File: src/rtl/morse_rx.sv
// Morse line decoder: times marks and gaps in PRESCALER units and emits ASCII strobes.
// Optional MORSE_RX_SYNC_EN adds a 2-flop input synchronizer (+2 cycles latency).
module morse_rx #(
    parameter int PRESCALER = 100_000
) (
    input  logic       clk,
    input  logic       rst,
    input  logic       morse_in,
    output logic [7:0] ascii_out,
    output logic       ascii_valid,
    output logic       err
);

    localparam int CMAX = 8 * PRESCALER;
    localparam int CW   = $clog2(CMAX + 1);

    localparam logic [CW-1:0] C_ONE    = CW'(1);
    localparam logic [CW-1:0] C_MAX    = CW'(CMAX);
    localparam logic [CW-1:0] C_GLITCH = CW'(PRESCALER / 2);
    localparam logic [CW-1:0] C_2U     = CW'(2 * PRESCALER);
    localparam logic [CW-1:0] C_5U     = CW'(5 * PRESCALER);

    localparam logic [2:0] S_IDLE    = 3'd0;
    localparam logic [2:0] S_MARK    = 3'd1;
    localparam logic [2:0] S_SYM_GAP = 3'd2;
    localparam logic [2:0] S_CHR_GAP = 3'd3;
    localparam logic [2:0] S_STUCK   = 3'd4;

    logic line_q;

`ifdef MORSE_RX_SYNC_EN
    logic [1:0] sync_q;
    always_ff @(posedge clk) begin
        if (rst) begin
            sync_q <= 2'b00;
            line_q <= 1'b0;
        end else begin
            sync_q <= {sync_q[0], morse_in};
            line_q <= sync_q[1];
        end
    end
`else
    always_ff @(posedge clk) begin
        if (rst) line_q <= 1'b0;
        else     line_q <= morse_in;
    end
`endif

    logic [2:0]    state;
    logic          lvl;
    logic [CW-1:0] cnt;
    logic [CW-1:0] run;
    logic [2:0]    sym_len;
    logic [5:0]    sym_pat;
    logic          sym_ovf;
    logic          word;

    // run = length of the current level including this sample
    always_comb begin
        if (line_q != lvl)   run = C_ONE;
        else if (cnt == C_MAX) run = C_MAX;
        else                 run = cnt + C_ONE;
    end

    logic rise, fall, glitch, is_dash;
    assign rise    = line_q && !lvl;
    assign fall    = !line_q && lvl;
    assign glitch  = cnt < C_GLITCH;
    assign is_dash = cnt >= C_2U;

    function automatic logic [7:0] decode(input logic [2:0] len,
                                          input logic [5:0] pat);
        logic [7:0] ch;
        ch = 8'h3F;
        case ({len, pat})
            {3'd1, 6'b000000}: ch = "E";
            {3'd1, 6'b000001}: ch = "T";
            {3'd2, 6'b000000}: ch = "I";
            {3'd2, 6'b000001}: ch = "A";
            {3'd2, 6'b000010}: ch = "N";
            {3'd2, 6'b000011}: ch = "M";
            {3'd3, 6'b000000}: ch = "S";
            {3'd3, 6'b000001}: ch = "U";
            {3'd3, 6'b000010}: ch = "R";
            {3'd3, 6'b000011}: ch = "W";
            {3'd3, 6'b000100}: ch = "D";
            {3'd3, 6'b000101}: ch = "K";
            {3'd3, 6'b000110}: ch = "G";
            {3'd3, 6'b000111}: ch = "O";
            {3'd4, 6'b000000}: ch = "H";
            {3'd4, 6'b000001}: ch = "V";
            {3'd4, 6'b000010}: ch = "F";
            {3'd4, 6'b000100}: ch = "L";
            {3'd4, 6'b000110}: ch = "P";
            {3'd4, 6'b000111}: ch = "J";
            {3'd4, 6'b001000}: ch = "B";
            {3'd4, 6'b001001}: ch = "X";
            {3'd4, 6'b001010}: ch = "C";
            {3'd4, 6'b001011}: ch = "Y";
            {3'd4, 6'b001100}: ch = "Z";
            {3'd4, 6'b001101}: ch = "Q";
            {3'd5, 6'b000000}: ch = "5";
            {3'd5, 6'b000001}: ch = "4";
            {3'd5, 6'b000011}: ch = "3";
            {3'd5, 6'b000111}: ch = "2";
            {3'd5, 6'b001111}: ch = "1";
            {3'd5, 6'b010000}: ch = "6";
            {3'd5, 6'b011000}: ch = "7";
            {3'd5, 6'b011100}: ch = "8";
            {3'd5, 6'b011110}: ch = "9";
            {3'd5, 6'b011111}: ch = "0";
            default:           ch = 8'h3F;
        endcase
        return ch;
    endfunction

    logic [7:0] letter;
    assign letter = sym_ovf ? 8'h3F : decode(sym_len, sym_pat);

    always_ff @(posedge clk) begin
        if (rst) begin
            state       <= S_IDLE;
            lvl         <= 1'b0;
            cnt         <= '0;
            sym_len     <= 3'd0;
            sym_pat     <= 6'd0;
            sym_ovf     <= 1'b0;
            word        <= 1'b0;
            ascii_out   <= 8'h00;
            ascii_valid <= 1'b0;
            err         <= 1'b0;
        end else begin
            lvl         <= line_q;
            cnt         <= run;
            ascii_valid <= 1'b0;
            err         <= 1'b0;
            case (state)
                S_IDLE: begin
                    if (rise) state <= S_MARK;
                end
                S_MARK: begin
                    if (fall) begin
                        if (!glitch) begin
                            if (sym_len == 3'd6) begin
                                sym_ovf <= 1'b1;
                            end else begin
                                sym_pat <= {sym_pat[4:0], is_dash};
                                sym_len <= sym_len + 3'd1;
                            end
                            state <= S_SYM_GAP;
                        end else if (sym_len != 3'd0) begin
                            state <= S_SYM_GAP;
                        end else if (word) begin
                            // glitch after a letter: keep waiting for the word gap
                            state <= S_CHR_GAP;
                        end else begin
                            state <= S_IDLE;
                        end
                    end else if (run == C_MAX) begin
                        err     <= 1'b1;
                        sym_len <= 3'd0;
                        sym_pat <= 6'd0;
                        sym_ovf <= 1'b0;
                        word    <= 1'b0;
                        state   <= S_STUCK;
                    end
                end
                S_SYM_GAP: begin
                    if (rise) begin
                        state <= S_MARK;
                    end else if (sym_len == 3'd0) begin
                        state <= S_IDLE;
                    end else if (run == C_2U) begin
                        ascii_out   <= letter;
                        ascii_valid <= 1'b1;
                        err         <= (letter == 8'h3F);
                        word        <= 1'b1;
                        sym_len     <= 3'd0;
                        sym_pat     <= 6'd0;
                        sym_ovf     <= 1'b0;
                        state       <= S_CHR_GAP;
                    end
                end
                S_CHR_GAP: begin
                    if (rise) begin
                        state <= S_MARK;
                    end else if (run == C_5U) begin
                        ascii_out   <= 8'h20;
                        ascii_valid <= 1'b1;
                        word        <= 1'b0;
                        state       <= S_IDLE;
                    end
                end
                S_STUCK: begin
                    if (!line_q) state <= S_IDLE;
                end
                default: state <= S_IDLE;
            endcase
        end
    end

endmodule
File: config.mk
export PLATFORM = ihp-sg13g2
export DESIGN_NAME = morse_rx
export DESIGN_NICKNAME = d
export VERILOG_FILES = /design/src/rtl/morse_rx.sv
export SDC_FILE = /design/constraint.sdc
export NUM_CORES = 1
export LEC_CHECK = 0
export BUFFER_PORTS_ARGS = -buffer_cell sg13g2_buf_2
export CAP_MARGIN = 20
export CORE_UTILIZATION = 45
export DETAILED_ROUTE_END_ITERATION = 10
export MAX_ROUTING_LAYER = Metal4
export PLACE_DENSITY_LB_ADDON = 0.3
export SKIP_CTS_REPAIR_TIMING = 1
export SLEW_MARGIN = 10
export SYNTH_ARGS = -nofsm -noshare
export SYNTH_HDL_FRONTEND = slang
export SYNTH_SLANG_ARGS = --single-unit
File: constraint.sdc
create_clock -name clk -period 2.56 [get_ports clk]
set_input_delay 0.512 -clock clk [delete_from_list [all_inputs] [get_ports clk]]
set_output_delay 0.512 -clock clk [all_outputs]
set_load 0.1 [all_outputs]
==> results.py, run 1 <==
metrics = {
    "floorplanning": {
        "core-area_um2": 13890,
        "die_area_um2": 23680,
        "die_h_um": 153.9,
        "pin_count": 13,
        "die_x_um": 153.9,
        "rows": 31,
        "taps": 0,
        "initial_utilization": 0.4579,
    },
    "run": {
        "drv_cap": 0,
    },
    "worst_setup_path": {
        "r2r-end": "ascii_out[6]",
        "worstSetupStartpoint": "cnt[0]",
        "endpoint_kind": "register",
        "cp.required_ns": 2.68,
        "start_kind": "register",
        "crit_type": "reg2reg",
        "rr_worst_depth": 10,
        "worstPathArrival_ns": 2.45,
        "reg2reg_slack_ns": 0.22,
        "critPathCapture": "ascii_out[6]",
        "r2r_start": "cnt[0]",
        "cp_max_fo": 8,
    },
    "logic_synthesis": {
        "avgSynthCellArea_um2": 13.53,
        "synthSimpleGateAreaFrac": 0.3657,
        "synthXorXnorAreaFrac": 0.04564,
        "synth_compound_area_frac": 0.1163,
        "synthMuxAreaShare": 0.03138,
        "synth_cell_types": 33,
        "synth_comb_area_leader": "simple AND/OR/NAND/NOR gates",
        "yosys_warnings": 1,
        "syn_area_um2": 6361,
        "ys_seq_elements": 45,
        "ys_seq_area_frac": 0.3466,
        "synth_flop_cell": "dfrbpq_1",
        "synth_cells": 470,
    },
    "routing": {
        "drc": 0,
        "routed_wl_mm": 11.49,
        "vias": 3353,
        "drtAntennaViolNets": 0,
        "dr_wl_metal4_um": 763,
        "dr.pass1.iters": 4,
        "wl_metal2_mm": 5.713,
        "viasPerCell": 6.498,
        "drt_iter0_markers": 361,
        "highest_layer": "Metal4",
        "wl_per_cell_um": 22.26,
        "wl_metal3_mm": 5.010,
    },
    "grt": {
        "grt_max_degree": 9,
        "grt_pass1_vias": 3157,
        "grtUsageTotal": 0.09237,
        "antenna_found_initial": 0,
        "grt_pass1_wl_mm": 18.66,
        "overflow": 0,
    },
    "timing": {
        "tns_ns": 0,
        "fin_crit_ns": 2.338,
        "skew_ns": 0.01127,
        "finalCritPeriodShare": 0.9134,
        "hold_violations": 0,
        "fin_ws_ns": 0.2218,
        "fmax_ghz": 0.4277,
        "worstMarginPinSlew_ns": 0.3631,
        "slew_headroom": 0.8552,
        "setup_viol": 0,
        "grt_setup_unrepaired": "false",
        "drv_slew": 0,
        "drv_fanout": 0,
    },
    "cts": {
        "clk_latency_ns": 0.24,
        "cts_root_buffer": "buf_4",
        "numCtsBuffers": 9,
        "cts_tree": "done",
        "cts.path.max_buffers": 2,
        "h-tree-depth": 3,
        "clkTransAtPathRegs_ns": 0.05,
        "clock-sinks": 45,
    },
    "status": {
        "status": "finished, final reports clean",
    },
    "pwr": {
        "internal-power_mw": 1.100,
        "vdd_drop_max_uv": 3312,
        "powerDensity_nw_per_um2": 196.8,
        "power.leakage_nw": 468.7,
        "p_switching_mw": 0.2048,
        "pwr-share-comb": 0.037,
        "pwr-share-clk": 0.228,
        "swShare": 0.1568,
        "seqPwrFrac": 0.735,
    },
    "placement": {
        "io_buffer_count": 11,
        "gp_congestion": 0.5851,
        "dp_hpwl_mm": 9.030,
        "pre_cts_slack_ns": 0.1852,
    },
    "worst_hold_path": {
        "holdCritPathClass": "reg2reg",
        "hold_depth": 2,
    },
    "cells_and_area": {
        "layout_commonest_cell": "nor2_1",
        "drive_above_1_share": 0.04457,
        "fillers": 854,
        "final_nets": 518,
        "num_antenna_cells": 0,
        "syn2layout_area_growth_pct": 4.307,
        "regArea_um2": 2205,
        "multi_input_area_um2": 3556,
        "final_cell_mix": "59 x nor2_1, 45 x dfrbpq_1, 45 x tiehi, 32 x nand2_1, 32 x a21oi_1",
    },
}
cell usage after synthesis (5+ instances only):
library cell / instances / area share
nand4_1: 18 / 0.031
nand2b_1: 16 / 0.023
buf_8: 8 / 0.030
nor2_1: 59 / 0.067
nor2b_1: 25 / 0.036
nor3_1: 23 / 0.033
mux2_1: 11 / 0.031
a21oi_1: 32 / 0.046
and4_1: 5 / 0.011
buf_1: 35 / 0.040
xor2_1: 8 / 0.018
xnor2_1: 12 / 0.027
nand2_1: 32 / 0.037
or4_1: 5 / 0.011
o21ai_1: 25 / 0.036
a21o_1: 5 / 0.010
a22oi_1: 8 / 0.014
a221oi_1: 5 / 0.011
nand3_1: 19 / 0.027
nor4_1: 20 / 0.034
or2_1: 11 / 0.016
or3_1: 5 / 0.010
dfrbpq_1: 45 / 0.35
inv_1: 15 / 0.013
and2_1: 7 / 0.010
how the worst min path moves through the flow:
| stage | startpoint | endpoint |
|---|---|---|
| final | ascii_out[0] | ascii_out[0] |
| after global routing | ascii_out[1] | ascii_out[1] |
| after CTS | ascii_out[1] | ascii_out[1] |
| after detailed placement | ascii_out[1] | ascii_out[1] |
| after global placement | ascii_out[2] | ascii_out[2] |
| after floorplan | line_q | lvl |
stage by stage:
| step | total power [mW] | util | area [um^2] | instances | hold WS (ns) |
|---|---|---|---|---|---|
| finish | 1.306 | 0.4776 | 6635 | 516 | 0.3038 |
| detailed placement | 1.020 | 0.4653 | 6465 | 503 | 0.2847 |
| global route | 1.353 | 0.4776 | 6635 | 516 | 0.3312 |
| global placement | 1.021 | 0.4653 | 6465 | 503 | 0.2818 |
| CTS | 1.318 | 0.4759 | 6612 | 515 | 0.2998 |
| floorplan | 1.013 | - | 6681 | 514 | 0.2932 |
cells by family after synthesis:
group / after synthesis
simple gates: 254
compound gates: 75
buf+inv: 63
flops: 45
xor+xnor: 20
mux: 11
other cells: 2
sequential cells by signal (all words and copies together), names as in the netlist:
register	flops
cnt	20
sym_pat	6
state	3
lvl	1
sym_ovf	1
sym_len	3
ascii_out	7
err	1
line_q	1
word	1
ascii_valid	1
metal layers:
layer,up-vias,global-route usage
Metal1,1699,-
Metal2,1511,0.1727
Metal3,143,0.09935
Metal4,0,0.002897
Metal5,-,-
final cells by class:
class | instances | share of cell area
Clock inverter | 3 | 0.002461
Timing Repair Buffer | 38 | 0.04703
Multi-Input combinational cell | 360 | 0.5360
Clock buffer | 9 | 0.01969
Sequential cell | 45 | 0.3322
Inverter | 15 | 0.01231
Tie cell | 46 | 0.05031
worst max-delay path: stages (launching register included):
cell and delay [ns]:
dfrbpq_1 0.26, nand4_1 0.21, buf_1 0.18, buf_1 0.16
or4_1 0.24, a221oi_1 0.23, nand2b_1 0.12, nor2_1 0.16
nand3_1 0.36, and4_1 0.19, a21o_1 0.10
power groups by stage:
stage / Clock [mW] / Combinational (mW) / Sequential (mW)
3_5_place_dp: 0 / 0.0479 / 0.972
5_1_grt: 0.340 / 0.0555 / 0.958
2_1_floorplan: 0 / 0.0434 / 0.969
6_report: 0.298 / 0.0489 / 0.959
4_1_cts: 0.311 / 0.0481 / 0.958
3_3_place_gp: 0 / 0.0485 / 0.972
No activity file was read; power rests on OpenSTA's default activity.
==> inputs of run 2 (changes only) <==
--- a/config.mk
+++ b/config.mk
@@ -7,7 +7,7 @@
 export LEC_CHECK = 0
 export BUFFER_PORTS_ARGS = -buffer_cell sg13g2_buf_2
 export CAP_MARGIN = 20
-export CORE_UTILIZATION = 45
+export CORE_UTILIZATION = 55
 export DETAILED_ROUTE_END_ITERATION = 10
 export MAX_ROUTING_LAYER = Metal4
 export PLACE_DENSITY_LB_ADDON = 0.3
==> run 2 against run 1 <==
Die area shrank 14%. Clock skew is 0.0026 ns lower. Largest power group unchanged. Worst hold slack lost 0.011 ns. Via count is 0.72% lower.
==> results.py, run 2 (synthesis results as in run 1) <==
metrics = {
    "status": {
        "status": "finished, final reports clean",
    },
    "grt": {
        "grtUsagemetal3": 0.1273,
        "grt_max_degree": 9,
        "busiest_layer": "Metal2",
        "overflow": 0,
        "antenna_found_initial": 0,
        "grt_pass1_wl_mm": 18.91,
        "grt_pass1_vias": 3291,
        "grtUsageTotal": 0.1113,
        "grtUsagemetal4": 0.002075,
        "grtUsagemetal2": 0.1996,
    },
    "cts": {
        "clkTransAtPathRegs_ns": 0.05,
        "numCtsBuffers": 9,
        "clock-sinks": 45,
        "cts.path.max_buffers": 2,
        "cts_tree": "done",
        "h-tree-depth": 3,
        "clk_latency_ns": 0.23,
        "cts_root_buffer": "buf_4",
    },
    "pwr": {
        "powerDensity_nw_per_um2": 195.5,
        "p_switching_mw": 0.1935,
        "total_power_mw": 1.295,
        "vdd_drop_max_uv": 2358,
        "pwr-share-comb": 0.038,
        "swShare": 0.1495,
        "power.leakage_nw": 320.9,
        "internal-power_mw": 1.101,
        "seqPwrFrac": 0.741,
        "pwr-share-clk": 0.221,
    },
    "routing": {
        "routed_wl_mm": 11.43,
        "drt_iter0_markers": 311,
        "drc": 0,
        "viasPerCell": 6.477,
        "wl_per_cell_um": 22.24,
        "vias": 3329,
        "drtAntennaViolNets": 0,
        "dr.pass1.iters": 4,
    },
    "cells_and_area": {
        "final_nets": 516,
        "final_util": 0.5844,
        "regMostFlops": "cnt",
        "drive_above_1_share": 0.04475,
        "num_antenna_cells": 0,
        "reg_top3": "cnt: 20 flops, ascii_out: 7 flops, sym_pat: 6 flops",
        "syn2layout_area_growth_pct": 4.079,
        "layout_commonest_cell": "nor2_1",
        "largest_reg_flops": 20,
        "final_cell_mix": "59 x nor2_1, 45 x dfrbpq_1, 45 x tiehi, 32 x nand2_1, 32 x a21oi_1",
    },
    "floorplanning": {
        "die_x_um": 142.5,
        "die_area_um2": 20320,
        "core-area_um2": 11330,
        "pin_count": 13,
        "rows": 28,
        "initial_utilization": 0.5615,
        "die_h_um": 142.5,
        "taps": 0,
    },
    "timing": {
        "fin_crit_ns": 2.313,
        "drv_fanout": 0,
        "worstMarginPinSlew_ns": 0.3602,
        "tns_ns": 0,
        "grt_setup_unrepaired": "false",
        "fmax_ghz": 0.4324,
        "finalCritPeriodShare": 0.9034,
        "drv_slew": 0,
        "setup_viol": 0,
        "skew_ns": 0.008678,
        "hold_violations": 0,
        "slew_headroom": 0.8563,
    },
    "worst_setup_path": {
        "r2r-end": "ascii_out[6]",
        "start_kind": "register",
        "cp_max_fo": 8,
        "cp.required_ns": 2.68,
        "endpoint_kind": "register",
        "r2r_start": "cnt[0]",
        "crit_type": "reg2reg",
        "worstPathArrival_ns": 2.44,
        "reg2reg_slack_ns": 0.25,
        "rr_worst_depth": 9,
    },
    "worst_hold_path": {
        "min_from": "ascii_out[2]",
        "holdCritPathClass": "reg2reg",
        "hold_depth": 2,
        "hold_path_end": "ascii_out[2]",
    },
    "placement": {
        "gp_congestion": 0.6504,
        "io_buffer_count": 11,
        "dp_hpwl_mm": 9.183,
    },
    "run": {
        "drv_cap": 0,
    },
}
[run 2: changes by cell type in the layout (fill, tap and decap cells not counted)]
cell | before | now
buf_1 | 26 | 24
[run 2: critical path, stage by stage (launching register included)]
cell and delay [ns]:
dfrbpq_1 0.26, nand4_1 0.30, nor4_2 0.23, buf_1 0.19, xor2_1 0.15, and4_1 0.21
and4_1 0.24, nand3_1 0.33, and4_1 0.19, a21o_1 0.11
[run 2: final cells by class]
class / instances / area, um^2
multi-input combinational: 360 / 3556
clock buffer: 9 / 130.6
sequential: 45 / 2205
fill: 608 / 4708
clock inverter: 3 / 16.33
timing repair buffer: 36 / 297.6
tie: 46 / 333.8
inverter: 15 / 81.65
[run 2: how the worst max path moves through the flow]
stage / startpoint / endpoint / slack (ns)
floorplan: cnt[8] / sym_pat[0] / 0.60
global placement: cnt[0] / sym_pat[5] / 0.34
detailed placement: cnt[0] / sym_pat[5] / 0.19
CTS: cnt[0] / sym_pat[5] / 0.18
global route: cnt[0] / ascii_out[6] / 0.07
finish: cnt[0] / ascii_out[6] / 0.25
[run 2: power by group through the flow]
stage / combinational, mW / clock (mW) / sequential (mW)
final: 0.0494 / 0.286 / 0.960
after global routing: 0.0556 / 0.323 / 0.958
after CTS: 0.0479 / 0.294 / 0.959
after detailed placement: 0.0477 / 0 / 0.972
after global placement: 0.0476 / 0 / 0.972
after floorplan: 0.0434 / 0 / 0.969
[run 2: through the flow]
stage / hold WS, ns / cell area [um^2] / setup slack [ns] / instances
3_5_place_dp: 0.2834 / 6450 / 0.1912 / 501
4_1_cts: 0.2952 / 6597 / 0.1787 / 513
6_report: 0.2924 / 6621 / 0.2474 / 514
5_1_grt: 0.3089 / 6621 / 0.06692 / 514
2_1_floorplan: 0.2932 / 6681 / 0.5970 / 514
3_3_place_gp: 0.2810 / 6450 / 0.3408 / 501
[run 2: routing by layer]
layer,vias up,routed length (um),share of wire
Metal1,1695,-,-
Metal2,1504,5660,0.50
Metal3,130,5209,0.46
Metal4,0,559,0.049
Metal5,-,0,0
==> inputs of run 3 (changes only) <==
--- a/config.mk
+++ b/config.mk
@@ -11,7 +11,6 @@
 export DETAILED_ROUTE_END_ITERATION = 10
 export MAX_ROUTING_LAYER = Metal4
 export PLACE_DENSITY_LB_ADDON = 0.3
-export SKIP_CTS_REPAIR_TIMING = 1
 export SLEW_MARGIN = 10
 export SYNTH_ARGS = -nofsm -noshare
 export SYNTH_HDL_FRONTEND = slang
==> constraint.sdc (replaced) <==
create_clock -name clk -period 2.2 [get_ports clk]
set_input_delay 0.44 -clock clk [delete_from_list [all_inputs] [get_ports clk]]
set_output_delay 0.44 -clock clk [all_outputs]
set_load 0.1 [all_outputs]
==> run 3 against run 2 <==
Maximum frequency is 12% higher. Sequential cell count stayed put. Critical path depth is 1 higher. Count of clock-buffer cells in the layout stayed put. Wire length is 2.7% higher. Core utilization is 1.8 points higher. Final area is 3.1% higher. Cell count is 4.7% higher. Global-route usage is 0.27 points higher. Sequential power is 17% higher. Sequential share of layout area is 0.97 points lower. Non-clock buffer count is 24 higher. Critical path type unchanged. Largest cell class unchanged.
==> results.py, run 3 (synthesis results as in run 1) <==
metrics = {
    "cts": {
        "cts.path.max_buffers": 2,
        "h-tree-depth": 3,
        "cts_root_buffer": "buf_4",
        "clock-sinks": 45,
        "clkTransAtPathRegs_ns": 0.04,
        "cts_hold_buf": 0,
        "numCtsBuffers": 9,
        "cts_tree": "done",
        "clk_latency_ns": 0.22,
    },
    "routing": {
        "drt_iter0_markers": 302,
        "routed_wl_mm": 11.74,
        "viasPerCell": 6.325,
        "drtAntennaViolNets": 0,
        "dr.pass1.iters": 4,
        "drc": 0,
        "vias": 3403,
        "wl_per_cell_um": 21.82,
    },
    "cells_and_area": {
        "final_nets": 540,
        "fin_area_um2": 6826,
        "drive_above_1_share": 0.06134,
        "multi_input_area_um2": 3589,
        "syn2layout_area_growth_pct": 7.302,
        "fillers": 635,
        "layout_commonest_cell": "nor2_1",
        "regArea_um2": 2206,
        "final_util": 0.6025,
        "num_antenna_cells": 0,
        "largest_reg_flops": 20,
        "regMostFlops": "cnt",
        "final_cell_mix": "58 x nor2_1, 45 x tiehi, 45 x buf_1, 44 x dfrbpq_1, 32 x a21oi_1",
        "reg_top3": "cnt: 20 flops, ascii_out: 7 flops, sym_pat: 6 flops",
    },
    "worst_setup_path": {
        "worstPathArrival_ns": 2.17,
        "cp_max_fo": 8,
        "cp.required_ns": 2.31,
        "crit_type": "reg2reg",
        "start_kind": "register",
        "endpoint_kind": "register",
        "reg2reg_slack_ns": 0.13,
    },
    "timing": {
        "drv_slew": 0,
        "fin_ws_ns": 0.1332,
        "finalCritPeriodShare": 0.9395,
        "whs_ns": 0.2920,
        "worstMarginPinSlew_ns": 0.3099,
        "slew_headroom": 0.8764,
        "setup_viol": 0,
        "fin_crit_ns": 2.067,
        "fmax_ghz": 0.4838,
        "hold_violations": 0,
        "skew_ns": 0.004689,
        "drv_fanout": 0,
    },
    "grt": {
        "antenna_found_initial": 0,
        "overflow": 0,
        "grtUsagemetal2": 0.2003,
        "grt_max_degree": 9,
        "grtUsagemetal4": 0,
        "grtUsagemetal3": 0.1351,
        "busiest_layer": "Metal2",
        "grtUsageTotal": 0.1140,
        "grt_pass1_vias": 3336,
        "grt_pass1_wl_mm": 19.56,
    },
    "status": {
        "status": "finished, final reports clean",
    },
    "floorplanning": {
        "die_area_um2": 20320,
        "die_x_um": 142.5,
        "taps": 0,
        "pin_count": 13,
        "core-area_um2": 11330,
        "die_h_um": 142.5,
        "rows": 28,
        "initial_utilization": 0.5615,
    },
    "pwr": {
        "swShare": 0.1485,
        "seqPwrFrac": 0.741,
        "vdd_drop_max_uv": 2319,
        "p_switching_mw": 0.2237,
        "internal-power_mw": 1.282,
        "pwr-share-clk": 0.220,
        "pwr-share-comb": 0.039,
        "power.leakage_nw": 302.0,
        "powerDensity_nw_per_um2": 220.6,
        "total_power_mw": 1.506,
    },
    "placement": {
        "pre_cts_slack_ns": 0.01155,
        "placed_area_um2": 6568,
        "io_buffer_count": 11,
        "dp_hpwl_mm": 9.314,
        "gp_congestion": 0.6774,
    },
    "run": {
        "drv_cap": 0,
    },
    "worst_hold_path": {
        "holdCritPathClass": "reg2reg",
    },
}
[run 3: cell count changes in the layout (fill, tap and decap cells not counted), sizes merged]
cell	before	now
buf	45	69
[run 3: power by group through the flow]
stage	clock (mW)	combinational (mW)	sequential (mW)
2_1_floorplan	0	0.0505	1.13
3_3_place_gp	0	0.0568	1.13
3_5_place_dp	0	0.0575	1.13
4_1_cts	0.344	0.0577	1.11
5_1_grt	0.379	0.0671	1.11
6_report	0.331	0.0595	1.12
[run 3: worst paths after layout]
check	start	end	cells past startpoint
max	cnt[2]	sym_pat[3]	10
min	ascii_out[2]	ascii_out[2]	2
max reg2reg	cnt[2]	sym_pat[3]	10
min reg2reg	ascii_out[2]	ascii_out[2]	2
[run 3: area by class of cell]
type / instances / area share
flip-flops and latches: 45 / 0.3232
inverters: 15 / 0.01196
multi-input cells: 360 / 0.5258
clock inverters: 3 / 0.002392
clock buffers: 9 / 0.01914
tie cells: 46 / 0.04891
repair buffers: 60 / 0.06858
[run 3: timing repair]
action,in CTS,in global routing
setup buffers,0,9
resized for setup,1,7
cloned,0,0
endpoints found under the setup margin,1,19
pin swaps,0,6
[run 3: stage by stage]
step | setup TNS [ns] | std cells
after floorplan | 0 | 514
after global placement | 0 | 517
after detailed placement | 0 | 517
after CTS | 0 | 529
after global routing | -0.1101 | 538
final | 0 | 538
[run 3: worst max-delay path, stage by stage, from the launching register on]
cell	delay, ns
dfrbpq_1	0.24
nand4_1	0.18
buf_2	0.16
or4_1	0.23
a221oi_1	0.25
nand2b_1	0.16
nor2_2	0.12
o21ai_1	0.16
nor3_2	0.12
buf_2	0.15
mux2_1	0.19
[run 3: per-layer routing]
metal / vias up / wire length [um]
Metal4: 0 / 576
Metal2: 1536 / 5647
Metal1: 1741 / -
Metal5: - / 0
Metal3: 126 / 5514
